==> config.mk <==
export PLATFORM = ihp-sg13g2
export DESIGN_NAME = apb_slave_regfile
export DESIGN_NICKNAME = d
export VERILOG_FILES = /design/src/rtl/apb_slave_pkg.sv /design/src/rtl/apb_regfile_mem.sv /design/src/rtl/apb_slave_regfile.sv
export VERILOG_INCLUDE_DIRS = /design/src /design/src/rtl
export SDC_FILE = /design/constraint.sdc
export NUM_CORES = 2
export LEC_CHECK = 0
export BUFFER_PORTS_ARGS = -buffer_cell sg13g2_buf_4
export CORE_MARGIN = 20
export CORE_UTILIZATION = 50
export CTS_BUF_LIST = sg13g2_buf_4
export CTS_CLUSTER_DIAMETER = 60
export DETAILED_ROUTE_END_ITERATION = 12
export HOLD_SLACK_MARGIN = 0.03
export PLACE_DENSITY = 0.83
export SKIP_CTS_REPAIR_TIMING = 1
export SLEW_MARGIN = 5
export SYNTH_ARGS = -nofsm -noshare
export SYNTH_HDL_FRONTEND = slang
export SYNTH_HIERARCHICAL = 1
export SYNTH_SLANG_ARGS = --single-unit
export TNS_END_PERCENT = 1
==> constraint.sdc <==
create_clock -name apb_clk -period 1.5 [get_ports apb_clk]
set_input_delay 0.3 -clock apb_clk [delete_from_list [all_inputs] [get_ports apb_clk]]
set_output_delay 0.3 -clock apb_clk [all_outputs]
set_load 0.005 [all_outputs]
==> src/rtl/axilite_to_apb_define.svh <==
// Shared APB bus widths for the AXI-Lite to APB bridge and its slaves.
`ifndef AXILITE_TO_APB_DEFINE_SVH
`define AXILITE_TO_APB_DEFINE_SVH

`define AW_APB 32
`define DW_APB 32

`endif

==> src/rtl/apb_slave_pkg.sv <==
// Common types and constants for the APB register-file slave.
package apb_slave_pkg;

  typedef enum logic [1:0] {
    IDLE = 2'd0,
    WAIT = 2'd1,
    RESP = 2'd2
  } apb_state_t;

  // Byte addressing: the word index starts at this address bit.
  localparam int ADDR_LSB   = 2;
  // Wide enough for the largest supported wait-state count (15).
  localparam int WAIT_CNT_W = 4;

  localparam logic [15:0] ERR_CNT_MAX = 16'hFFFF;

  // Increment that sticks at the top value instead of wrapping.
  function automatic logic [15:0] sat_inc16(input logic [15:0] value);
    logic [15:0] next_v;
    if (value == ERR_CNT_MAX) begin
      next_v = value;
    end else begin
      next_v = value + 16'd1;
    end
    return next_v;
  endfunction

endpackage

==> src/rtl/apb_regfile_mem.sv <==
// Word array behind the APB slave: one synchronous write port, one
// combinational read port, cleared asynchronously by reset.
module apb_regfile_mem #(
  parameter int DW    = 32,
  parameter int DEPTH = 64,
  parameter int IDX_W = 6
) (
  input  logic             apb_clk,
  input  logic             sys_aresetn,
  input  logic             wr_en,
  input  logic [IDX_W-1:0] wr_idx,
  input  logic [DW-1:0]    wr_data,
  input  logic [IDX_W-1:0] rd_idx,
  output logic [DW-1:0]    rd_data
);

  // One extra bit so DEPTH itself is representable for range checks.
  localparam logic [IDX_W:0] DEPTH_W = (IDX_W + 1)'(DEPTH);

  logic [DW-1:0] mem_r [DEPTH];

  // Store a word on write enable; reset wipes the whole array.
  always_ff @(posedge apb_clk or negedge sys_aresetn) begin
    if (!sys_aresetn) begin
      for (int i = 0; i < DEPTH; i++) begin
        mem_r[i] <= '0;
      end
    end else if (wr_en && ({1'b0, wr_idx} < DEPTH_W)) begin
      mem_r[wr_idx] <= wr_data;
    end
  end

  // Combinational read; indices past the array read as zero.
  always_comb begin
    if ({1'b0, rd_idx} < DEPTH_W) begin
      rd_data = mem_r[rd_idx];
    end else begin
      rd_data = '0;
    end
  end

endmodule

==> src/rtl/apb_slave_regfile.sv <==
// APB slave exposing a DEPTH-word register file with programmable wait
// states, address error reporting and a saturating error counter.
`include "axilite_to_apb_define.svh"

module apb_slave_regfile
  import apb_slave_pkg::*;
#(
  parameter int AW_APB      = `AW_APB,
  parameter int DW_APB      = `DW_APB,
  parameter int DEPTH       = 64,
  parameter int WAIT_CYCLES = 0
) (
  input  logic              apb_clk,
  input  logic              sys_aresetn,
  input  logic              psel,
  input  logic              penable,
  input  logic              pwrite,
  input  logic [AW_APB-1:0] paddr,
  input  logic [DW_APB-1:0] pwdata,
  output logic              pready,
  output logic [DW_APB-1:0] prdata,
  output logic              pslverr,
  output logic [15:0]       err_cnt
);

  localparam int IDX_W  = (DEPTH > 1) ? $clog2(DEPTH) : 1;
  localparam int WIDX_W = AW_APB - ADDR_LSB;

  localparam logic [WIDX_W-1:0]     DEPTH_W   = WIDX_W'(DEPTH);
  localparam logic [WAIT_CNT_W-1:0] WAIT_LOAD = WAIT_CNT_W'(WAIT_CYCLES);
  localparam logic [WAIT_CNT_W-1:0] CNT_ONE   = WAIT_CNT_W'(1);

  apb_state_t              state_r;
  logic [WAIT_CNT_W-1:0]   cnt_r;
  logic [IDX_W-1:0]        idx_r;
  logic                    write_r;
  logic                    err_r;
  logic [DW_APB-1:0]       wdata_r;
  logic                    pready_r;
  logic                    pslverr_r;
  logic [DW_APB-1:0]       prdata_r;
  logic [15:0]             err_cnt_r;

  logic                    setup_s;
  logic [WIDX_W-1:0]       word_idx_s;
  logic                    addr_err_s;
  logic [IDX_W-1:0]        rd_idx_s;
  logic                    rsp_write_s;
  logic                    rsp_err_s;
  logic [DW_APB-1:0]       rd_data_s;
  logic [DW_APB-1:0]       rsp_rdata_s;
  logic                    mem_we_s;

  // Decode the bus: setup-phase detection, word index and address legality.
  always_comb begin
    setup_s    = psel & ~penable;
    word_idx_s = paddr[AW_APB-1:ADDR_LSB];
    addr_err_s = (word_idx_s >= DEPTH_W) ||
                 (paddr[ADDR_LSB-1:0] != {ADDR_LSB{1'b0}});
  end

  // Attributes of the response about to be loaded: the live bus when going
  // straight from IDLE (zero wait states), the latched copy from WAIT.
  always_comb begin
    if (state_r == IDLE) begin
      rd_idx_s    = word_idx_s[IDX_W-1:0];
      rsp_write_s = pwrite;
      rsp_err_s   = addr_err_s;
    end else begin
      rd_idx_s    = idx_r;
      rsp_write_s = write_r;
      rsp_err_s   = err_r;
    end
  end

  // Read data is only returned for clean reads; writes commit while the
  // response is on the bus and land at the edge that ends it.
  always_comb begin
    if (rsp_write_s || rsp_err_s) begin
      rsp_rdata_s = '0;
    end else begin
      rsp_rdata_s = rd_data_s;
    end
    mem_we_s = (state_r == RESP) && write_r && !pslverr_r;
  end

  // Transfer FSM with wait-state counter, registered response and error count.
  always_ff @(posedge apb_clk or negedge sys_aresetn) begin
    if (!sys_aresetn) begin
      state_r   <= IDLE;
      cnt_r     <= '0;
      idx_r     <= '0;
      write_r   <= 1'b0;
      err_r     <= 1'b0;
      wdata_r   <= '0;
      pready_r  <= 1'b0;
      pslverr_r <= 1'b0;
      prdata_r  <= '0;
      err_cnt_r <= '0;
    end else begin
      case (state_r)
        IDLE: begin
          // An access phase with no preceding setup phase is ignored here.
          if (setup_s) begin
            idx_r   <= word_idx_s[IDX_W-1:0];
            write_r <= pwrite;
            err_r   <= addr_err_s;
            wdata_r <= pwdata;
            cnt_r   <= WAIT_LOAD;
            if (WAIT_LOAD == {WAIT_CNT_W{1'b0}}) begin
              state_r   <= RESP;
              pready_r  <= 1'b1;
              pslverr_r <= rsp_err_s;
              prdata_r  <= rsp_rdata_s;
            end else begin
              state_r <= WAIT;
            end
          end
        end
        WAIT: begin
          if (!psel) begin
            // Master dropped the transfer: leave without side effects.
            state_r <= IDLE;
            cnt_r   <= '0;
          end else if (penable && (cnt_r == CNT_ONE)) begin
            state_r   <= RESP;
            cnt_r     <= '0;
            pready_r  <= 1'b1;
            pslverr_r <= rsp_err_s;
            prdata_r  <= rsp_rdata_s;
          end else if (cnt_r > CNT_ONE) begin
            cnt_r <= cnt_r - CNT_ONE;
          end else begin
            cnt_r <= cnt_r;
          end
        end
        RESP: begin
          state_r   <= IDLE;
          pready_r  <= 1'b0;
          pslverr_r <= 1'b0;
          prdata_r  <= '0;
          if (pslverr_r) begin
            err_cnt_r <= sat_inc16(err_cnt_r);
          end
        end
        default: begin
          state_r   <= IDLE;
          cnt_r     <= '0;
          pready_r  <= 1'b0;
          pslverr_r <= 1'b0;
          prdata_r  <= '0;
        end
      endcase
    end
  end

  apb_regfile_mem #(
    .DW    (DW_APB),
    .DEPTH (DEPTH),
    .IDX_W (IDX_W)
  ) u_mem (
    .apb_clk     (apb_clk),
    .sys_aresetn (sys_aresetn),
    .wr_en       (mem_we_s),
    .wr_idx      (idx_r),
    .wr_data     (wdata_r),
    .rd_idx      (rd_idx_s),
    .rd_data     (rd_data_s)
  );

  assign pready  = pready_r;
  assign pslverr = pslverr_r;
  assign prdata  = prdata_r;
  assign err_cnt = err_cnt_r;

endmodule

======== After elaboration in Yosys (flattened, before gate mapping) ========
Index checks and enable logic that the tools add are counted.
word-level totals
  register bits ........................... 2144
  bits of input ports ..................... 69
  output and inout bits ................... 50
  logic and storage cells ................. 141
operators by class
  $add $sub $neg .......................... 2
  magnitude comparators ................... 5
  eq/ne operators ......................... 9
  multiplexer cells ....................... 31
  bitwise logic cells ..................... 6
  reduce and logical (&&, ||, !) cells .... 14
operators by type and width
  cell                                                                                  count
  2048-bit bitwise mux                                                                  1
  32-bit two-way mux                                                                    7
  32-bit binary-select mux with 6-bit select                                            1
  32-bit demux with 6-bit select                                                        1
  32-bit one-hot mux with 2 select lines                                                1
  30-bit by 7-bit greater-or-equal comparator with 1-bit output, second input constant  1
  16-bit by 1-bit adder with 16-bit output, second input constant                       1
  16-bit == test, second input constant                                                 1
  4-bit two-way mux                                                                     4
  7-bit greater-or-equal comparator, second input constant                              2
  6-bit NOT with 7-bit output                                                           2
  4-bit one-hot mux with 3 select lines                                                 1
  3-bit AND reduction                                                                   3
  1-bit two-way mux                                                                     8
  7-bit by 1-bit < comparator with 1-bit output, second input constant                  1
  2-bit two-way mux                                                                     3
  6-bit two-way mux                                                                     1
  2-bit != test, second input constant                                                  3
  4-bit by 1-bit == test with 1-bit output, second input constant                       1
  4-bit by 1-bit > comparator with 1-bit output, second input constant                  1
  1-bit logical AND                                                                     4
  4-bit != test, second input constant                                                  1
  1-bit one-hot mux with 2 select lines                                                 2
  2-bit one-hot mux with 2 select lines                                                 1
  11 further kinds                                                                      15

======== Longest topological paths before layout ========
  depth after elaboration ................. 10
  mapped depth ............................ 12
  depth with buffers taken out ............ 8

======== Cells and area by module ========
The synthesis kept the hierarchy.
modules (own cells, without submodules)
  module             instances  cells an instance  area each (sq um)  seq. area each (sq um)
  apb_regfile_mem    1          5817               175203.0           100329.1
  apb_slave_regfile  1          295                6882.0             4360.0

======== Worst setup path after synthesis ========
Ideal clock, no wire load.
  path kind ............................... flip-flop to flip-flop
  start point ............................. register state_r[1]
  end point ............................... register prdata_r[11], in the netlist prdata[11]
  library setup time ...................... 119 ps
  arrival ................................. 1605 ps
  path slack .............................. -223 ps
  cell stages (with the launch flop) ...... 12
  cell sequence ........................... dfrbpq_1 -> buf_1 -> mux2_1 -> buf_8 -> buf_16 -> buf_16 -> buf_8 -> mux4_1 -> mux4_1 -> a221oi_1 -> a21oi_1 -> a21o_1
on the way
  word-level cells in the longest chain between the ends .. 10
  elaborated cells between the ends (all ways) .. 19
ends and longest elaborated chain
  item                                                       line                      RTL
  start: declaration                                         apb_slave_regfile.sv:33   apb_state_t state_r;
  start signal: assignment                                   apb_slave_regfile.sv:90   state_r <= IDLE;
  start signal: assignment                                   apb_slave_regfile.sv:111  state_r <= RESP;
  start signal: assignment                                   apb_slave_regfile.sv:116  state_r <= WAIT;
  2-bit logical NOT (*)                                      apb_slave_regfile.sv:65   if (state_r == IDLE) begin
  6-bit two-way mux (*)                                      apb_slave_regfile.sv:65
  named net rd_idx_s[2]                                      apb_slave_regfile.sv:47   logic [IDX_W-1:0] rd_idx_s;
  6-bit NOT with 7-bit output (implied by the code) (*)      apb_regfile_mem.sv:36     rd_data = mem_r[rd_idx];
  32-bit binary-select mux with 6-bit select (*)             apb_regfile_mem.sv:36
  32-bit two-way mux (implied by the code) (*) (2 in a row)  apb_regfile_mem.sv:36
  named net rd_data_s[11]                                    apb_slave_regfile.sv:50   logic [DW_APB-1:0] rd_data_s;
  32-bit two-way mux (*)                                     apb_slave_regfile.sv:79   if (rsp_write_s || rsp_err_s) begin
  32-bit two-way mux                                         apb_slave_regfile.sv:125  end else if (penable && (cnt_r == CNT_ONE)) begin
  32-bit two-way mux                                         apb_slave_regfile.sv:121  if (!psel) begin
  32-bit one-hot mux with 2 select lines (*)                 apb_slave_regfile.sv:101  case (state_r)
  end signal: assignment                                     apb_slave_regfile.sv:114  prdata_r <= rsp_rdata_s;
  end signal: assignment                                     apb_slave_regfile.sv:130  prdata_r <= rsp_rdata_s;
  end: declaration                                           apb_slave_regfile.sv:41   logic [DW_APB-1:0] prdata_r;
Mark *: on every way through the listed nets, which the timed path passes. The rest lies on a longest branch. The select of a mux whose other input is x is not followed.
A chain may end at the register's enable or synchronous reset.

======== Worst setup path in the final report ========
  start point ............................. register state_r[1]
  end point ............................... register prdata_r[24], in the netlist prdata[24]
Same word-level chain as after synthesis.

==> impl_results.md <==
* Status: finished with violations
* Failing checks: max-fanout violations, negative setup slack
* Yosys top cell area share at 57.49%
* Max-cap viol count at 0
* Via-to-Cell Ratio at 7.762
* # nets final at 7,739
* Crit path capture type: register
* Clk slew on worst S/H paths at 60 ps
* Pins over their fanout limit at 1
* Placer congestion estimate at 0.4857
* Vias in the first global route at 63.20k
* Skew final at 40.31 ps
* Post-DP HPWL at 279,300 um
* FF-to-FF path depth at 11
* Most frequent CP cell: buf_8
* Hold Fails Final Rpt at 0
* Overall Power at 120.5 mW
* WP buf/inv at 4
* Worst skew pair latency at 750 ps
* DR WL Metal4 at 13,570 um
* Primary FF master, synth: dfrbpq_1
* Antenna violations before repair at 3
* Initial Utilization at 50.57%
* Hold Path Class: input pin to register
* Setup violations, final at 2,054
* DIE AREA at 414,100 um^2
* Pleak at 11,500 nW
* VDD IR max at 10.77 mV
* Routed wire length at 370,700 um
* Non-Filler Instances at 7,721
* WHS Path Cells at 3
* CTS Buf Count at 351
* Max Freq at 531.7 MHz
* Nature of the critical path startpoint: register
* Period minus WS final at 1881 ps
* Top Family by Delay on Critical Path: compound AO/OA/AOI/OAI gates
* Critical path's slowest cell: mux4_1
* Period Utilization, post-route at 125.4%
* Number of synthesis warnings at 4
* Worst path depth at 11
* Post-place instance area at 196,300 um^2
* Setup TNS at -255,080 ps
* Setup WS post-layout at -380.9 ps
* Crit path DAT at 2510 ps
* Crit-path max FO at 8
* Area contributors post-synth: dfrbpq_1, mux2_1, mux4_1
* WS Path Type: register to register
* Drt first pass iters at 5
* Root buffer cell: buf_4
* Die height at 643.5 um
* Placed Instances at 7,215
* Max Root-Sink Buffers at 4
* Die W at 643.5 um
* Largest area contributor in the netlist: dfrbpq_1
* Top Ports at 119
* WL/cell at 48.01 um
* TritonCTS clock tree: done
* CP Cell Sequence: mux2_1, buf_8, buf_8, buf_2, buf_4, mux4_1, o21ai_1, a221oi_1, a21oi_1, nor2_1, a21o_1
* Worst Max-Slew Pin Slew at 415.0 ps
* Max-slew headroom at 83.45%
* Fraction of layout cells with a size suffix above 1 at 21.49%
* Metal2 wire length at 195,900 um
* Layout overhead on the synthesized area at 12.65%
* Final Cell Area at 205,100 um^2
* Crit path largest cell delay at 240 ps
* RSZ-0062 raised after global routing: true
* First-pass GRT wire length at 535,200 um
* Total core area at 360,100 um^2
* Seq cells post-synth at 2,137
* Pins over their slew limit at 0
* Cell row count at 158
* Initial DRC Count at 3,366
* Gate Count Post-Synth at 6,112
* Mapped Avg Cell Area at 29.79 um^2
* Tapcell Cnt at 0
* Netlist cell types at 34
* Synth Net Count at 6,181
* Port bufs at 118
* Cell area power density at 587.5 nW/um^2
* Total track usage at 11.06%
* Routed Antenna Nets at 0
* Post-Synthesis Cell Area at 182,100 um^2
* Largest net degree at the start of global routing at 17
* Metal3 routed WL at 161,300 um
* Total number of vias at 59.93k
* Clock sinks at 2,137
* # H-tree levels at 6
* Crit path required time at 2130 ps
* # DRC at 0
* GRT overflow at 0
* Sequential element share of the synthesized area at 57.49%
[cells in the mapped netlist (41+ instances only)]
| cell type | n |
|---|---|
| buf_4 | 115 |
| nand2_1 | 47 |
| a21oi_1 | 82 |
| nor2_1 | 70 |
| dfrbpq_1 | 2137 |
| buf_1 | 279 |
| buf_8 | 290 |
| mux2_1 | 2129 |
| mux4_1 | 587 |
| buf_2 | 41 |
| a22oi_1 | 73 |
| and2_1 | 53 |
[power by group]
group	switching (mW)	internal, mW
sequential	1.65	81.7
combinational	6.21	8.33
clock	12.9	9.71
total	20.8	99.8
[tightest hold or removal path: stages]
cell and delay [ps]:
dlygate4sd3_1 400, buf_4 90, mux2_1 100
[placed cells by master (no fill, tap or decap), drive strengths merged, types with 9 or more instances in the layout]
| cell | count |
|---|---|
| a21o | 32 |
| a21oi | 82 |
| a221oi | 17 |
| a22oi | 73 |
| and2 | 53 |
| buf | 2246 |
| dfrbpq | 2137 |
| dlygate4sd3 | 87 |
| inv | 16 |
| mux2 | 2129 |
| mux4 | 587 |
| nand2 | 47 |
| nand2b | 25 |
| nand3 | 21 |
| nand4 | 9 |
| nor2 | 80 |
| nor2b | 18 |
| o21ai | 26 |
[path summary, 6_finish.rpt]
check	from	slack, ps	to
setup / recovery	state_r[1]	-380	prdata[24]
hold / removal	paddr[7]	200	idx_r[5]
setup reg to reg	state_r[1]	-380	prdata[24]
hold reg to reg	u_mem/mem_r[1860]	320	u_mem/mem_r[1860]
max in group asynchronous	sys_aresetn	410	u_mem/mem_r[278]
min in group asynchronous	sys_aresetn	460	u_mem/mem_r[1346]
[routing by layer]
metal,global-route usage (%),vias to the layer above,share of wire (%)
Metal5,0,-,0
Metal4,0.5066,0,3.7
Metal3,17.48,1479,44
Metal2,27.17,30246,53
Metal1,-,28205,-
[through the flow]
step / utilization (%) / setup WS (ps) / hold slack (ps)
4_1_cts: 56.14 / -809.4 / -358.6
5_1_grt: 56.97 / -500.6 / 38.55
3_5_place_dp: 54.53 / -850.5 / 301.2
6_report: 56.97 / -380.9 / 201.2
2_1_floorplan: - / -67.82 / 286.8
3_3_place_gp: 54.51 / -579.5 / 301.5
[logic make-up (layout without fill, tap and decap cells)]
group                  count (synthesis)  after routing  share of synthesized area [%]
other                                  0              2                              0
flip-flops                          2137           2137                          57.49
multiplexers                        2716           2716                          33.50
XOR/XNOR                               4              4                        0.03189
buffers and inverters                742           2349                          6.261
AND/OR/NAND/NOR                      283            283                          1.383
AO/OA/AOI/OAI                        230            230                          1.332
[state kept, by name, summed over array words and instances (netlist names)]
signal       cells
err_cnt         16
pslverr          1
state_r          1
write_r          1
idx_r            6
wdata_r         32
prdata          32
u_mem/mem_r   2048
[final cells by class]
class | instances | area, um^2
antenna | 2 | 10.89
fill | 16181 | 154900
sequential | 2137 | 104700
multi-input combinational | 3233 | 66340
timing repair buffer | 1940 | 28250
inverter | 7 | 39.92
clock buffer | 393 | 5704
clock inverter | 9 | 72.58
Power figures use the tool's default switching activity.
